===== config.mk =====
export PLATFORM = asap7
export DESIGN_NAME = fetch_redirect_unit
export DESIGN_NICKNAME = d
export VERILOG_FILES = /design/src/rtl/core_pkg.sv /design/src/rtl/fetch_hold_buf.sv /design/src/rtl/fetch_redirect_unit.sv
export SDC_FILE = /design/constraint.sdc
export NUM_CORES = 1
export LEC_CHECK = 0
export ABC_AREA = 0
export BUFFER_PORTS_ARGS = -buffer_cell BUFx2_ASAP7_75t_R
export CAP_MARGIN = 30
export CORE_MARGIN = 1
export CORE_UTILIZATION = 30
export CORNER = WC
export CTS_CLUSTER_SIZE = 12
export DETAILED_ROUTE_END_ITERATION = 16
export PLACE_DENSITY = 0.58
export SYNTH_ARGS = -nofsm -noshare
export SYNTH_HDL_FRONTEND = slang
export SYNTH_SLANG_ARGS = --single-unit

===== constraint.sdc =====
# times in ps, capacitances in fF
create_clock -name clk -period 560 [get_ports clk]
set_input_delay 84 -clock clk [delete_from_list [all_inputs] [get_ports clk]]
set_output_delay 84 -clock clk [all_outputs]
set_load 3 [all_outputs]

===== src/rtl/core_pkg.sv =====
// Shared front-end definitions: fetch FSM states, reset vector default and
// branch-condition encodings agreed between the branch evaluator and fetch.
package core_pkg;

  localparam logic [31:0] ResetVectorDefault = 32'h0000_0000;

  typedef enum logic [1:0] {
    StBoot  = 2'd0,
    StReq   = 2'd1,
    StHold  = 2'd2,
    StDrain = 2'd3
  } fetch_state_t;

  typedef enum logic [1:0] {
    CondNe   = 2'd0,
    CondAlu  = 2'd1,
    CondNalu = 2'd2,
    CondAl   = 2'd3
  } branch_cond_t;

endpackage


===== src/rtl/fetch_hold_buf.sv =====
// Single-entry instruction/PC skid register used while decode is stalled.
module fetch_hold_buf #(
  parameter int unsigned WordSize = 32
) (
  input  logic                clk_i,
  input  logic                rst_ni,
  input  logic                load_i,
  input  logic                clear_i,
  input  logic [WordSize-1:0] instr_i,
  input  logic [WordSize-1:0] pc_i,
  output logic [WordSize-1:0] instr_o,
  output logic [WordSize-1:0] pc_o,
  output logic                valid_o
);

  logic [WordSize-1:0] instr_q, pc_q;
  logic                valid_q;

  always_ff @(posedge clk_i or negedge rst_ni) begin
    if (!rst_ni) begin
      instr_q <= '0;
      pc_q    <= '0;
      valid_q <= 1'b0;
    end else if (clear_i) begin
      valid_q <= 1'b0;
    end else if (load_i) begin
      instr_q <= instr_i;
      pc_q    <= pc_i;
      valid_q <= 1'b1;
    end
  end

  assign instr_o = instr_q;
  assign pc_o    = pc_q;
  assign valid_o = valid_q;

endmodule


===== src/rtl/fetch_redirect_unit.sv =====
// Fetch PC controller: req/ack instruction fetch, stall skid buffer, and
// branch redirect with wrong-path squash and one-cycle flush pulse.
module fetch_redirect_unit
  import core_pkg::*;
#(
  parameter int unsigned          WordSize    = 32,
  parameter logic [WordSize-1:0]  ResetVector = WordSize'(ResetVectorDefault)
) (
  input  logic                clk,
  input  logic                rstn,
  input  logic                branch_taken,
  input  logic [WordSize-1:0] branch_addr,
  input  logic                stall,
  input  logic                imem_ack,
  input  logic [WordSize-1:0] imem_rdata,
  output logic                imem_req,
  output logic [WordSize-1:0] imem_addr,
  output logic [WordSize-1:0] instr_out,
  output logic [WordSize-1:0] pc_out,
  output logic                instr_valid,
  output logic                flush,
  output logic                misaligned
);

  fetch_state_t        state_q, state_d;
  logic [WordSize-1:0] pc_q, pc_d;
  logic [WordSize-1:0] drain_addr_q, drain_addr_d;
  logic [WordSize-1:0] instr_q, instr_d;
  logic [WordSize-1:0] pc_out_q, pc_out_d;
  logic                valid_q, valid_d;
  logic                flush_q, flush_d;
  logic                misaligned_q, misaligned_d;

  logic                hold_load, hold_clear, hold_valid;
  logic [WordSize-1:0] hold_instr, hold_pc;

  logic                redirect;
  logic [WordSize-1:0] target;
  logic [WordSize-1:0] pc_next;

  assign redirect = branch_taken && (state_q != StBoot);
  assign target   = {branch_addr[WordSize-1:2], 2'b00};
  assign pc_next  = pc_q + WordSize'(4);

  always_comb begin
    state_d      = state_q;
    pc_d         = pc_q;
    drain_addr_d = drain_addr_q;
    instr_d      = instr_q;
    pc_out_d     = pc_out_q;
    valid_d      = 1'b0;
    hold_load    = 1'b0;
    hold_clear   = 1'b0;
    flush_d      = redirect;
    misaligned_d = redirect && (branch_addr[1:0] != 2'b00);

    unique case (state_q)
      StBoot: state_d = StReq;
      StReq: begin
        if (redirect) begin
          pc_d = target;
          if (!imem_ack) begin
            // Old access is still in flight; keep presenting it until acked.
            drain_addr_d = pc_q;
            state_d      = StDrain;
          end
        end else if (imem_ack) begin
          if (!stall) begin
            instr_d  = imem_rdata;
            pc_out_d = pc_q;
            valid_d  = 1'b1;
            pc_d     = pc_next;
          end else begin
            hold_load = 1'b1;
            state_d   = StHold;
          end
        end
      end
      StHold: begin
        if (redirect) begin
          pc_d       = target;
          hold_clear = 1'b1;
          state_d    = StReq;
        end else if (!stall) begin
          pc_d       = pc_next;
          hold_clear = 1'b1;
          state_d    = StReq;
        end
      end
      StDrain: begin
        if (redirect) pc_d = target;
        if (imem_ack) state_d = StReq;
      end
      default: state_d = StBoot;
    endcase
  end

  always_ff @(posedge clk or negedge rstn) begin
    if (!rstn) begin
      state_q      <= StBoot;
      pc_q         <= ResetVector;
      drain_addr_q <= ResetVector;
      instr_q      <= '0;
      pc_out_q     <= '0;
      valid_q      <= 1'b0;
      flush_q      <= 1'b0;
      misaligned_q <= 1'b0;
    end else begin
      state_q      <= state_d;
      pc_q         <= pc_d;
      drain_addr_q <= drain_addr_d;
      instr_q      <= instr_d;
      pc_out_q     <= pc_out_d;
      valid_q      <= valid_d;
      flush_q      <= flush_d;
      misaligned_q <= misaligned_d;
    end
  end

  fetch_hold_buf #(
    .WordSize (WordSize)
  ) u_hold_buf (
    .clk_i   (clk),
    .rst_ni  (rstn),
    .load_i  (hold_load),
    .clear_i (hold_clear),
    .instr_i (imem_rdata),
    .pc_i    (pc_q),
    .instr_o (hold_instr),
    .pc_o    (hold_pc),
    .valid_o (hold_valid)
  );

  assign imem_req    = (state_q == StReq) || (state_q == StDrain);
  assign imem_addr   = (state_q == StDrain) ? drain_addr_q : pc_q;
  assign instr_out   = (state_q == StHold) ? hold_instr : instr_q;
  assign pc_out      = (state_q == StHold) ? hold_pc : pc_out_q;
  assign instr_valid = (state_q == StHold) ? hold_valid : valid_q;
  assign flush       = flush_q;
  assign misaligned  = misaligned_q;

endmodule


== Word-level counts from Yosys, hierarchy flattened ==
Index checks and enable logic that the tools add are counted.

* Mux-type cells: 30
* Add/subtract/negate cells: 1
* Bitwise gates (word level): 4
* Reductions and logical operators: 13
* Equal/unequal tests: 9

{| class="wikitable"
|+ Operators by type and width
! operator !! number
|-
| $mux 32 || 8
|-
| $pmux 32 s3 || 1
|-
| $add 32x3->32 const B || 1
|-
| $mux 2 || 7
|-
| $mux 1 || 13
|-
| $ne 3x3->1 const B || 4
|-
| $pmux 2 s4 || 1
|-
| $reduce_and 3->1 || 2
|-
| $reduce_bool 2->1 || 3
|-
| $reduce_and 5->1 || 1
|-
| $eq 2x2->1 const B || 2
|-
| $ne 2x2->1 const B || 2
|-
| $not 1->1 || 4
|-
| $reduce_and 4->1 || 1
|-
| $reduce_bool 3->1 || 1
|-
| $eq 2x1->1 const B || 1
|-
| $logic_and 1x1->1 || 2
|-
| $logic_not 2->1 || 1
|-
| $reduce_and 2->1 || 1
|-
| $logic_or 1x1->1 || 1
|}

* Output and inout port bits: 100
* Register bits: 198
* Bits of input ports: 69
* Word-level logic and storage cells: 68

== Depth between registers and ports, before layout ==
Gate-level depths: netlist of the first run.

* Depth after elaboration: 6
* Depth in mapped cells: 9
* Mapped depth without buffers: 6

== By module ==
A second synthesis of the first run with hierarchy kept.

* Cells, all modules: 1,100
* Area, all modules: 153.440 sq um

{| class="wikitable"
|+ By module, submodules not included
! module !! area each (sq um) !! instances !! cells each !! sequential area each (sq um)
|-
| fetch_redirect_unit || 110.050 || 1 || 818 || 48.143
|-
| fetch_hold_buf || 43.390 || 1 || 282 || 24.640
|}

== Worst setup path before layout of the first run ==
Ideal clock, no wire load.

* Kind: register to register
* Start point: register pc_q[5]
* End point: register pc_q[26]
* Required time: 549.4 ps
* Library setup time: 10.6 ps
* Data arrival time: 531.7 ps
* Setup slack: 17.7 ps
* Stages on the path, launching flop included: 8
* Path buffers: 2
* Clock period less this slack: 542.3 ps
* Cell sequence: DFFASRHQNx1 -> OR5x1 -> BUFx6f -> OR4x2 -> OR4x1 -> OR3x1 -> OA211x2 -> BUFx6f

* Cells in the longest elaborated chain, start to end: 5
* Elaborated cells on any way between the ends: 6
* Those cells by class: 1 x add/sub; 5 x mux

{| class="wikitable"
|+ Ends and longest elaborated chain
! element !! line !! RTL
|-
| from (decl) || fetch_redirect_unit.sv:26 || <nowiki>logic [WordSize-1:0] pc_q, pc_d;</nowiki>
|-
| from (signal assigned) || fetch_redirect_unit.sv:101 || <nowiki>pc_q <= ResetVector;</nowiki>
|-
| from (signal assigned) || fetch_redirect_unit.sv:110 || <nowiki>pc_q <= pc_d;</nowiki>
|-
| $add 32x3->32 * || fetch_redirect_unit.sv:43 || <nowiki>assign pc_next = pc_q + WordSize'(4);</nowiki>
|-
| $mux 32 * || fetch_redirect_unit.sv:68, fetch_redirect_unit.sv:84 ||
|-
| $mux 32 || fetch_redirect_unit.sv:67 || <nowiki>end else if (imem_ack) begin</nowiki>
|-
| $mux 32 || fetch_redirect_unit.sv:60 || <nowiki>if (redirect) begin</nowiki>
|-
| $pmux 32 s3 * || fetch_redirect_unit.sv:57 || <nowiki>unique case (state_q)</nowiki>
|}

Mark *: on every way between the ends. The rest lies on a longest branch, timed or not. The select of a mux whose other input is x is not followed.
A chain may end at the register's enable or synchronous reset.

== Final worst setup path of the first run ==
* Start point: register state_q[0]
* End point: output imem_addr[26]

* Cells in the longest elaborated chain, start to end: 2

{| class="wikitable"
|+ Ends and longest elaborated chain
! element !! line !! RTL
|-
| from (decl) || fetch_redirect_unit.sv:25 || <nowiki>fetch_state_t state_q, state_d;</nowiki>
|-
| from (signal assigned) || fetch_redirect_unit.sv:100 || <nowiki>state_q <= StBoot;</nowiki>
|-
| from (signal assigned) || fetch_redirect_unit.sv:109 || <nowiki>state_q <= state_d;</nowiki>
|-
| $eq 2x2->1 || fetch_redirect_unit.sv:135 || <nowiki>assign imem_addr = (state_q == StDrain) ? drain_addr_q : pc_q;</nowiki>
|-
| $mux 32 || fetch_redirect_unit.sv:135 ||
|-
| to (decl) || fetch_redirect_unit.sv:17 || <nowiki>output logic [WordSize-1:0] imem_addr,</nowiki>
|}

No other way between the ends.

==> flow_summary.json, run 1 <==
{
  "status": "finished, final reports clean",
  "fmax_ghz": 1.820,
  "drive_above_1_share": 0.3336,
  "crit_start": "state_q[0]",
  "drt-total-wl_mm": 3.718,
  "period_needed_ps": 549.6,
  "core_area_sq_um": 484.2,
  "yosys.area_share.simple": 0.2071,
  "clk_pin_slew_worst_paths_ps": 22,
  "ir_worst_vdd_uv": 2109,
  "fin_worst_skew_ps": 14.44,
  "postRouteAntennaNets": 0,
  "syn-instance-count": 1002,
  "crit_end": "imem_addr[26]",
  "grt_start_max_net_pins": 58,
  "rsz0062_at_grt": "true",
  "avgRoutedWirePerCell_um": 2.380,
  "track_usage": 0.07820,
  "drt_iter0_drc": 265,
  "htreeDepth": 4,
  "cp_max_fo": 10,
  "synth_top_cell_area_share": 0.4864,
  "synth_compound_area_frac": 0.2444,
  "worst-setup-path-type": "reg2out",
  "synth_top_area_cell": "DFFASRHQNx1",
  "worst_slew_pin_slew_ps": 185.1,
  "finalCritPeriodShare": 0.9814,
  "p_leak_uw": 1.753,
  "crit_required_ps": 476,
  "ys_seq_area_frac": 0.4864,
  "grt_pass1_wl_mm": 5.726,
  "ys.warnings.count": 1,
  "dpl.hpwl_mm": 2.605,
  "total_power_uw": 1314,
  "nets": 1456,
  "ctsRootBufferMaster": "BUFx8",
  "drv_slew": 0,
  "area_growth_pct": 23.80,
  "synth_area_per_cell_sq_um": 0.1478,
  "hold_path_class": "in2reg",
  "synth_comb_area_leader": "compound AO/OA/AOI/OAI gates",
  "path_cells": "BUFx3 -> NOR2x2 -> BUFx3 -> NAND2x1 -> OA21x2 -> BUFx2",
  "synthTopCellsByArea": "DFFASRHQNx1 (49%), AOI21x1 (8.7%), OA21x2 (6.3%), AO21x1 (5.4%), NAND2x1 (5.3%)",
  "cts.sinks": 190,
  "critPathArrivalTime_ps": 466,
  "r2r_cells": 7,
  "critPathLaunchType": "flip-flop",
  "port_buffers": 164,
  "vias_per_cell": 7.057,
  "num_rows": 81,
  "ios": 169,
  "reg2reg_from": "state_q[0]",
  "cap_viol_max_count": 0,
  "path_common_cell": "BUFx3",
  "cts_tree": "done",
  "r2r_setup_slack_ps": 23,
  "final_common_cell": "BUFx2",
  "final-setup-viol-count": 0,
  "routabilityCongestion": 0.5529,
  "r2r-end": "pc_q[31]",
  "endpoint_kind": "output pin",
  "dieWidth_um": 24.22,
  "overflow": 0,
  "cp_slowest_cell": "DFFASRHQNx1",
  "clk_path_buf_depth": 2,
  "synth_xor_area_frac": 0,
  "numCtsBuffers": 17,
  "antenna_cells": 0,
  "synth_fa_ha_area_frac": 0.001772,
  "dieHeight_um": 24.22,
  "slew_headroom": 0.4215,
  "hold_violations": 0,
  "power_density_mw_per_mm2": 7170,
  "dieArea_sq_um": 586.4,
  "synth_area_sq_um": 148.1,
  "cp_slowest_stage_delay_ps": 119,
  "start_util": 0.3058,
  "synth_cell_types": 34,
  "setup_tns_ps": 0,
  "final_cell_mix": "BUFx2 (216), DFFASRHQNx1 (190), TIEHIx1 (190)",
  "drc": 0,
  "ys_ff_latch": 190,
  "dr.pass1.iters": 3,
  "fin_util": 0.3786,
  "dr_total_vias": 11020,
  "grt_pass1_vias": 10070,
  "clk_latency_ps": 124
}
[layout make-up]
class	count	area (sq um)
multi-input combinational	682	67.23
clock inverter	6	0.7582
tie	194	8.486
clock buffer	26	6.561
fill	2360	300.9
inverter	35	1.604
sequential	190	72.03
timing repair buffer	267	21.93
tap	162	4.724
[kinds of logic after synthesis]
group,count (synthesis)
flops,190
compound gates,339
other cells,2
buf+inv,128
fa+ha+maj,2
simple gates,341
[critical path: cells and delay by family (launching register included)]
kind | cells | cell delay (ps)
AO/OA/AOI/OAI | 1 | 29
AND/OR/NAND/NOR | 2 | 50
flip-flops | 1 | 119
buffers and inverters | 3 | 142
[registers in the layout, indices dropped and copies added (netlist names)]
signal	cells
drain_addr_q	30
valid_q	1
flush	1
u_hold_buf.instr_o	32
pc_out_q	30
pc_q	30
u_hold_buf.pc_o	30
misaligned	1
state_q	2
u_hold_buf.valid_o	1
instr_q	32
[through the flow]
step / instances / setup WS (ps) / cell area, sq um / hold WS, ps
after floorplan: 1194 / 17.73 / 156.5 / 55.75
after global placement: 1477 / 64.12 / 170.6 / 81.93
after detailed placement: 1477 / 57.10 / 170.6 / 82.55
after CTS: 1559 / -1.506 / 182.2 / 0.6020
after global routing: 1562 / -8.619 / 183.3 / 3.176
final: 1562 / 10.41 / 183.3 / 11.45
[Yosys cell counts, drive strengths merged]
| library cell | n |
|---|---|
| AND4 | 5 |
| NAND3 | 2 |
| NAND2 | 90 |
| AOI21 | 110 |
| AND3 | 67 |
| TIEHI | 1 |
| AO31 | 1 |
| DFFASRHQN | 190 |
| AOI211 | 2 |
| AO221 | 1 |
| OAI22 | 2 |
| BUF | 93 |
| TIELO | 1 |
| AO32 | 10 |
| OA21 | 91 |
| AO21 | 92 |
| AND2 | 48 |
| OR4 | 19 |
| OR5 | 6 |
| INV | 35 |
| OR2 | 8 |
| OR3 | 22 |
| OA211 | 5 |
| OAI21 | 7 |
| MAJ | 2 |
| AO22 | 13 |
| AOI22 | 5 |
| NOR2 | 74 |
[how the worst min path moves through the flow]
stage,start,endpoint,cells after the start
floorplan,rstn,drain_addr_q[10],0
global placement,drain_addr_q[5],drain_addr_q[5],1
detailed placement,drain_addr_q[24],drain_addr_q[24],1
CTS,imem_rdata[31],u_hold_buf.instr_o[31],2
global route,branch_addr[28],pc_q[28],2
finish,branch_addr[28],pc_q[28],2
[what timing repair did]
action,CTS,global route
cloned,2,0
endpoints found under the setup margin,93,90
gates resized for setup,24,36
endpoints found under the hold margin,114,2
setup buffers,8,2
hold buffers,41,1
[layer usage]
| metal | vias to the layer above | wire length [um] | global-route usage |
|---|---|---|---|
| M7 | - | 0 | 0 |
| M6 | 0 | 0 | 0 |
| M5 | 0 | 91 | 0.01805 |
| M4 | 101 | 368 | 0.03043 |
| M3 | 619 | 1735 | 0.1464 |
| M2 | 6292 | 1523 | 0.1907 |
| M1 | 4011 | - | - |
[where the power goes]
group          total, uW  internal [uW]  switching, uW
clock                326            197            128
sequential           527            442           84.4
combinational        462            226            234
(Power assumes the default switching activity.)
==> inputs of run 2 (changes only) <==
CORE_MARGIN = 1.2   (was 1)
PLACE_DENSITY = 0.56   (was 0.58)
clock period = 555 ps   (was 560 ps; I/O delays follow)
==> run 2 against run 1 <==
Against the previous run: sequential power is essentially flat; clock power rose by 2%; non-clock buffer count fell by 4; via count decreased by 0.22%; worst hold slack got worse by 0.077 ps; die area up 3.3%; highest routed layer unchanged.
==> flow_summary.json, run 2 (synthesis results as in run 1) <==
{
  "numCtsBuffers": 17,
  "area_growth_pct": 22.91,
  "cts_tree": "done",
  "grt_pass1_vias": 9823,
  "nets": 1452,
  "core_area_sq_um": 484.2,
  "dieArea_sq_um": 605.9,
  "cts.sinks": 190,
  "port_buffers": 164,
  "final-setup-viol-count": 0,
  "worst_slew_pin_slew_ps": 175.2,
  "hold_violations": 0,
  "slew_headroom": 0.4526,
  "final_cell_mix": "BUFx2 (236), DFFASRHQNx1 (190), TIEHIx1 (190)",
  "r2r_cells": 8,
  "power_density_mw_per_mm2": 7260,
  "rsz0062_at_grt": "true",
  "ios": 169,
  "postRouteAntennaNets": 0,
  "dp_slack_ps": 50.78,
  "crit_end": "instr_out[29]",
  "period_needed_ps": 536.5,
  "dieHeight_um": 24.62,
  "drt-total-wl_mm": 3.860,
  "critPathArrivalTime_ps": 453,
  "track_usage": 0.07630,
  "holdPathStages": 2,
  "worst-setup-path-type": "reg2out",
  "layout_setup_ws_ps": 18.48,
  "critPathLaunchType": "flip-flop",
  "p_leak_uw": 1.721,
  "r2r-end": "pc_q[31]",
  "ctsRootBufferMaster": "BUFx8",
  "crit_required_ps": 472,
  "hold_path_class": "in2reg",
  "routabilityCongestion": 0.5509,
  "antenna_cells": 0,
  "clk_pin_slew_worst_paths_ps": 22,
  "fmax_ghz": 1.864,
  "cp_max_fo": 22,
  "dieWidth_um": 24.62,
  "grt_pass1_wl_mm": 5.788,
  "setup_tns_ps": 0,
  "drc": 0,
  "vias_per_cell": 7.060,
  "p_sw_frac": 0.3462,
  "combPwrFrac": 0.349,
  "endpoint_kind": "output pin",
  "finalCritPeriodShare": 0.9667,
  "fin_util": 0.3759,
  "dr_total_vias": 11000,
  "final_common_cell": "BUFx2",
  "clk_latency_ps": 120,
  "overflow": 0,
  "crit_start": "state_q[1]",
  "status": "finished, final reports clean",
  "start_util": 0.3058,
  "total_power_uw": 1321,
  "dpl.hpwl_mm": 2.650,
  "cap_viol_max_count": 0,
  "fill_cells": 2336,
  "r2r_setup_slack_ps": 23,
  "avgRoutedWirePerCell_um": 2.478,
  "grt_start_max_net_pins": 58,
  "pwr-share-seq": 0.400,
  "drive_above_1_share": 0.3309,
  "dr.pass1.iters": 4,
  "htreeDepth": 4,
  "net-switching-power_uw": 457.4,
  "drt_iter0_drc": 268,
  "power_frac_clock": 0.250,
  "drv_slew": 0,
  "num_rows": 81,
  "fin_worst_skew_ps": 11.37,
  "ir_worst_vdd_uv": 2127,
  "reg2reg_from": "state_q[0]",
  "clk_path_buf_depth": 2,
  "p_int_uw": 862.2
}
==> run 2: cell types whose count changed in the layout (fill, tap and decap cells not counted), sizes merged <==
cell / previous run / this run
INV: 40 / 45
BUF: 293 / 285
CKINVDC: 1 / 0
==> run 2: final cells by class <==
class | instances | area (sq um) | share of cell area
tie | 194 | 8.486 | 0.04662
multi-input combinational | 682 | 67.20 | 0.3692
timing repair buffer | 263 | 20.85 | 0.1146
clock buffer | 22 | 6.197 | 0.03405
inverter | 35 | 1.604 | 0.008812
clock inverter | 10 | 0.9185 | 0.005047
tap | 162 | 4.724 | 0.02596
sequential | 190 | 72.03 | 0.3957
==> run 2: what timing repair did <==
action,CTS,global route
hold buffers,42,0
endpoints found under the hold margin,120,0
gates cloned,0,2
resized for setup,15,12
endpoints found under the setup margin,93,79
setup buffers,3,2
==> run 2: per-stage QoR <==
stage                     hold WS (ps)  std cells  instance area (sq um)
after floorplan                  55.00       1194                  156.5
after global placement           81.82       1478                  170.7
after detailed placement         83.01       1478                  170.7
after CTS                        6.567       1554                  181.3
after global routing             4.019       1558                  182.0
final                            11.37       1558                  182.0
==> run 2: metal layers <==
layer,global-route usage,vias up,wire (um)
M1,-,4003,-
M2,0.1890,6343,1663
M3,0.1392,560,1769
M4,0.02549,93,323
M5,0.02311,0,104
M6,0,0,0
M7,0,-,0
==> run 2: how the worst min path moves through the flow <==
stage,to,from
after floorplan,drain_addr_q[10],rstn
after global placement,drain_addr_q[13],drain_addr_q[13]
after detailed placement,drain_addr_q[23],drain_addr_q[23]
after CTS,pc_q[28],branch_addr[28]
after global routing,pc_q[28],branch_addr[28]
final,pc_q[28],branch_addr[28]
==> run 2: power by group through the flow <==
stage | logic (uW) | registers [uW] | clock network, uW
finish | 462 | 529 | 331
global route | 488 | 537 | 347
CTS | 465 | 530 | 336
detailed placement | 458 | 535 | 0
global placement | 456 | 535 | 0
floorplan | 341 | 528 | 0
==> run 2: critical path, stage by stage, from the launching register on <==
cell and delay, ps:
DFFASRHQNx1 113, INVx3 38, BUFx5 63, AND3x1 55, AOI21x1 16, BUFx2 39
==> inputs of run 3 (changes only) <==
SYNTH_HIERARCHICAL = 1   (was unset)
SYNTH_MINIMUM_KEEP_SIZE = 0   (was unset)
==> run 3 against run 2 <==
Against the previous run: combinational power up 9.3%; via count up 3.6%; core utilization down 0.96 points; register-to-register slack about the same; flip-flop and latch count up 2; synthesized area up 3.6%; clock power up 2%; non-clock buffer count down 7; worst hold slack better by 4.1 ps.
==> flow_summary.json, run 3 <==
{
  "post_dp_cell_area_sq_um": 173.7,
  "status": "finished, final reports clean",
  "area_growth_pct": 20.75,
  "vias_per_cell": 6.906,
  "synth_cell_types": 35,
  "avgRoutedWirePerCell_um": 2.352,
  "design_area_sq_um": 185.3,
  "ir_worst_vdd_uv": 2741,
  "grt_pass1_vias": 10180,
  "track_usage": 0.07552,
  "clk_path_buf_depth": 2,
  "final_cell_mix": "BUFx2 (232), DFFASRHQNx1 (192), TIEHIx1 (192)",
  "period_needed_ps": 534.7,
  "synth_area_sq_um": 153.4,
  "ys_dominant_reg_cell": "DFFASRHQNx1",
  "dieHeight_um": 25.02,
  "syn-instance-count": 1100,
  "cts.sinks": 192,
  "hold_path_class": "in2reg",
  "wl_m4_um": 404,
  "dieArea_sq_um": 625.8,
  "drt_iter0_drc": 302,
  "synthTopCellsByArea": "DFFASRHQNx1 (47%), AO21x1 (7.1%), OA21x2 (6.9%), NOR2x1 (6.0%), NAND2x1 (5.8%)",
  "synth.most_common_cell": "DFFASRHQNx1",
  "drt-total-wl_mm": 3.881,
  "setup_tns_ps": 0,
  "num_rows": 83,
  "ys.warnings.count": 33,
  "port_buffers": 166,
  "final_common_cell": "BUFx2",
  "dpl.hpwl_mm": 2.646,
  "worst_slew_pin_slew_ps": 213.8,
  "cp_slowest_stage_delay_ps": 98,
  "fin_worst_skew_ps": 10.12,
  "ys_ff_latch": 192,
  "synth_top_cell_area_share": 0.4743,
  "critPathArrivalTime_ps": 451,
  "numCtsBuffers": 17,
  "cpLargestDelayFamily": "buffers and inverters",
  "cts_tree": "done",
  "wl_m2_mm": 1.594,
  "htreeDepth": 4,
  "final-setup-viol-count": 0,
  "start_util": 0.3033,
  "synth_area_per_cell_sq_um": 0.1395,
  "dp_slack_ps": 23.33,
  "routabilityCongestion": 0.5621,
  "path_cells": "BUFx2 -> NOR2x2 -> BUFx6f -> OA21x2 -> BUFx2",
  "endpoint_kind": "output pin",
  "fmax_ghz": 1.870,
  "crit_required_ps": 472,
  "layout_setup_ws_ps": 20.31,
  "overflow": 0,
  "worst-setup-path-type": "reg2out",
  "drv_slew": 0,
  "ctsRootBufferMaster": "BUFx8",
  "rsz0062_at_grt": "true",
  "clk_pin_slew_worst_paths_ps": 21,
  "synthArstFlopShare": 1.000,
  "finalCritPeriodShare": 0.9634,
  "p_leak_uw": 1.725,
  "synth_top_area_cell": "DFFASRHQNx1",
  "dr_total_vias": 11400,
  "postRouteAntennaNets": 0,
  "cp_slowest_cell": "DFFASRHQNx1",
  "power_density_mw_per_mm2": 7284,
  "antenna_cells": 0,
  "ios": 169,
  "grt_pass1_wl_mm": 5.831,
  "cp_max_fo": 20,
  "dr.pass1.iters": 4,
  "grt_start_max_net_pins": 77,
  "cap_viol_max_count": 0,
  "drive_above_1_share": 0.3255,
  "drc": 0,
  "core_area_sq_um": 505.8,
  "wl_m3_mm": 1.781,
  "slew_headroom": 0.3319,
  "dieWidth_um": 25.02,
  "synth_common_cells": "DFFASRHQNx1 (192), AO21x1 (124), INVx1 (114)",
  "nets": 1542,
  "hold_violations": 0,
  "critPathBufInv": 3,
  "clk_latency_ps": 121,
  "critPathLaunchType": "flip-flop",
  "ys_seq_area_frac": 0.4743,
  "path_common_cell": "BUFx2"
}
-- run 3: cell count changes after synthesis, moves of 11 or more --
cell / previous run / this run
AND2x2: 48 / 10
AOI21x1: 110 / 3
NAND2x1: 90 / 101
BUFx2: 84 / 73
AO21x2: 0 / 60
NOR2x1: 74 / 105
INVx1: 35 / 114
OA21x2: 91 / 104
AO21x1: 92 / 124
-- run 3: worst paths after layout --
check	startpoint	endpoint	slack [ps]	depth (start not counted)
setup / recovery	state_q[1]	imem_addr[30]	20	5
hold / removal	branch_addr[29]	pc_q[29]	15	2
setup reg to reg	state_q[0]	u_hold_buf/instr_o[8]	22	7
hold reg to reg	pc_q[9]	pc_q[9]	88	1
max in group asynchronous	rstn	state_q[0]	318	4
min in group asynchronous	rstn	instr_q[25]	25	3
-- run 3: where the power goes --
group / internal [uW] / total [uW] / leakage [uW] / switching [uW]
combinational: 253 / 505 / 1.10 / 251
clock: 204 / 336 / 0.152 / 132
sequential: 440 / 509 / 0.469 / 69.3
-- run 3: timing repair --
item                                    4_1_cts  5_1_grt
hold buffers                                 39        1
hold endpoints to repair                     86        2
pin swaps                                     0        1
gates resized for setup                      27        7
endpoints found under the setup margin       91       34
gates cloned                                  2        0
setup buffers                                 3        1
-- run 3: layout make-up --
| class | count | area, sq um |
|---|---|---|
| Clock buffer | 25 | 6.692 |
| Inverter | 116 | 5.161 |
| Multi-Input combinational cell | 694 | 66.38 |
| Tie cell | 196 | 8.573 |
| Timing Repair Buffer | 256 | 20.34 |
| Tap cell | 166 | 4.841 |
| Clock inverter | 5 | 0.5103 |
| Sequential cell | 192 | 72.78 |
| Fill cell | 2487 | 320.6 |
-- run 3: cells by family after synthesis --
group,after synthesis,share of synthesized area
simple gates,350,0.2052
compound gates,342,0.2243
buf+inv,211,0.09350
flops,192,0.4743
other cells,3,0.0008552
fa+ha+maj,2,0.001710
-- run 3: stage by stage --
| stage | power [uW] | utilization | std cells | hold slack, ps |
|---|---|---|---|---|
| 2_1_floorplan | 896.6 | - | 1293 | 55.00 |
| 3_3_place_gp | 1010 | 0.3434 | 1574 | 87.79 |
| 3_5_place_dp | 1012 | 0.3434 | 1574 | 89.11 |
| 4_1_cts | 1360 | 0.3655 | 1648 | 4.068 |
| 5_1_grt | 1402 | 0.3663 | 1650 | 7.579 |
| 6_report | 1350 | 0.3663 | 1650 | 15.42 |
-- run 3: per-layer routing --
layer | track usage | vias to the layer above | part of all wire
M5 | 0.02004 | 0 | 0.026
M2 | 0.1786 | 6437 | 0.41
M3 | 0.1421 | 651 | 0.46
M4 | 0.03081 | 101 | 0.10
M1 | - | 4206 | -
M7 | 0 | - | 0
M6 | 0 | 0 | 0
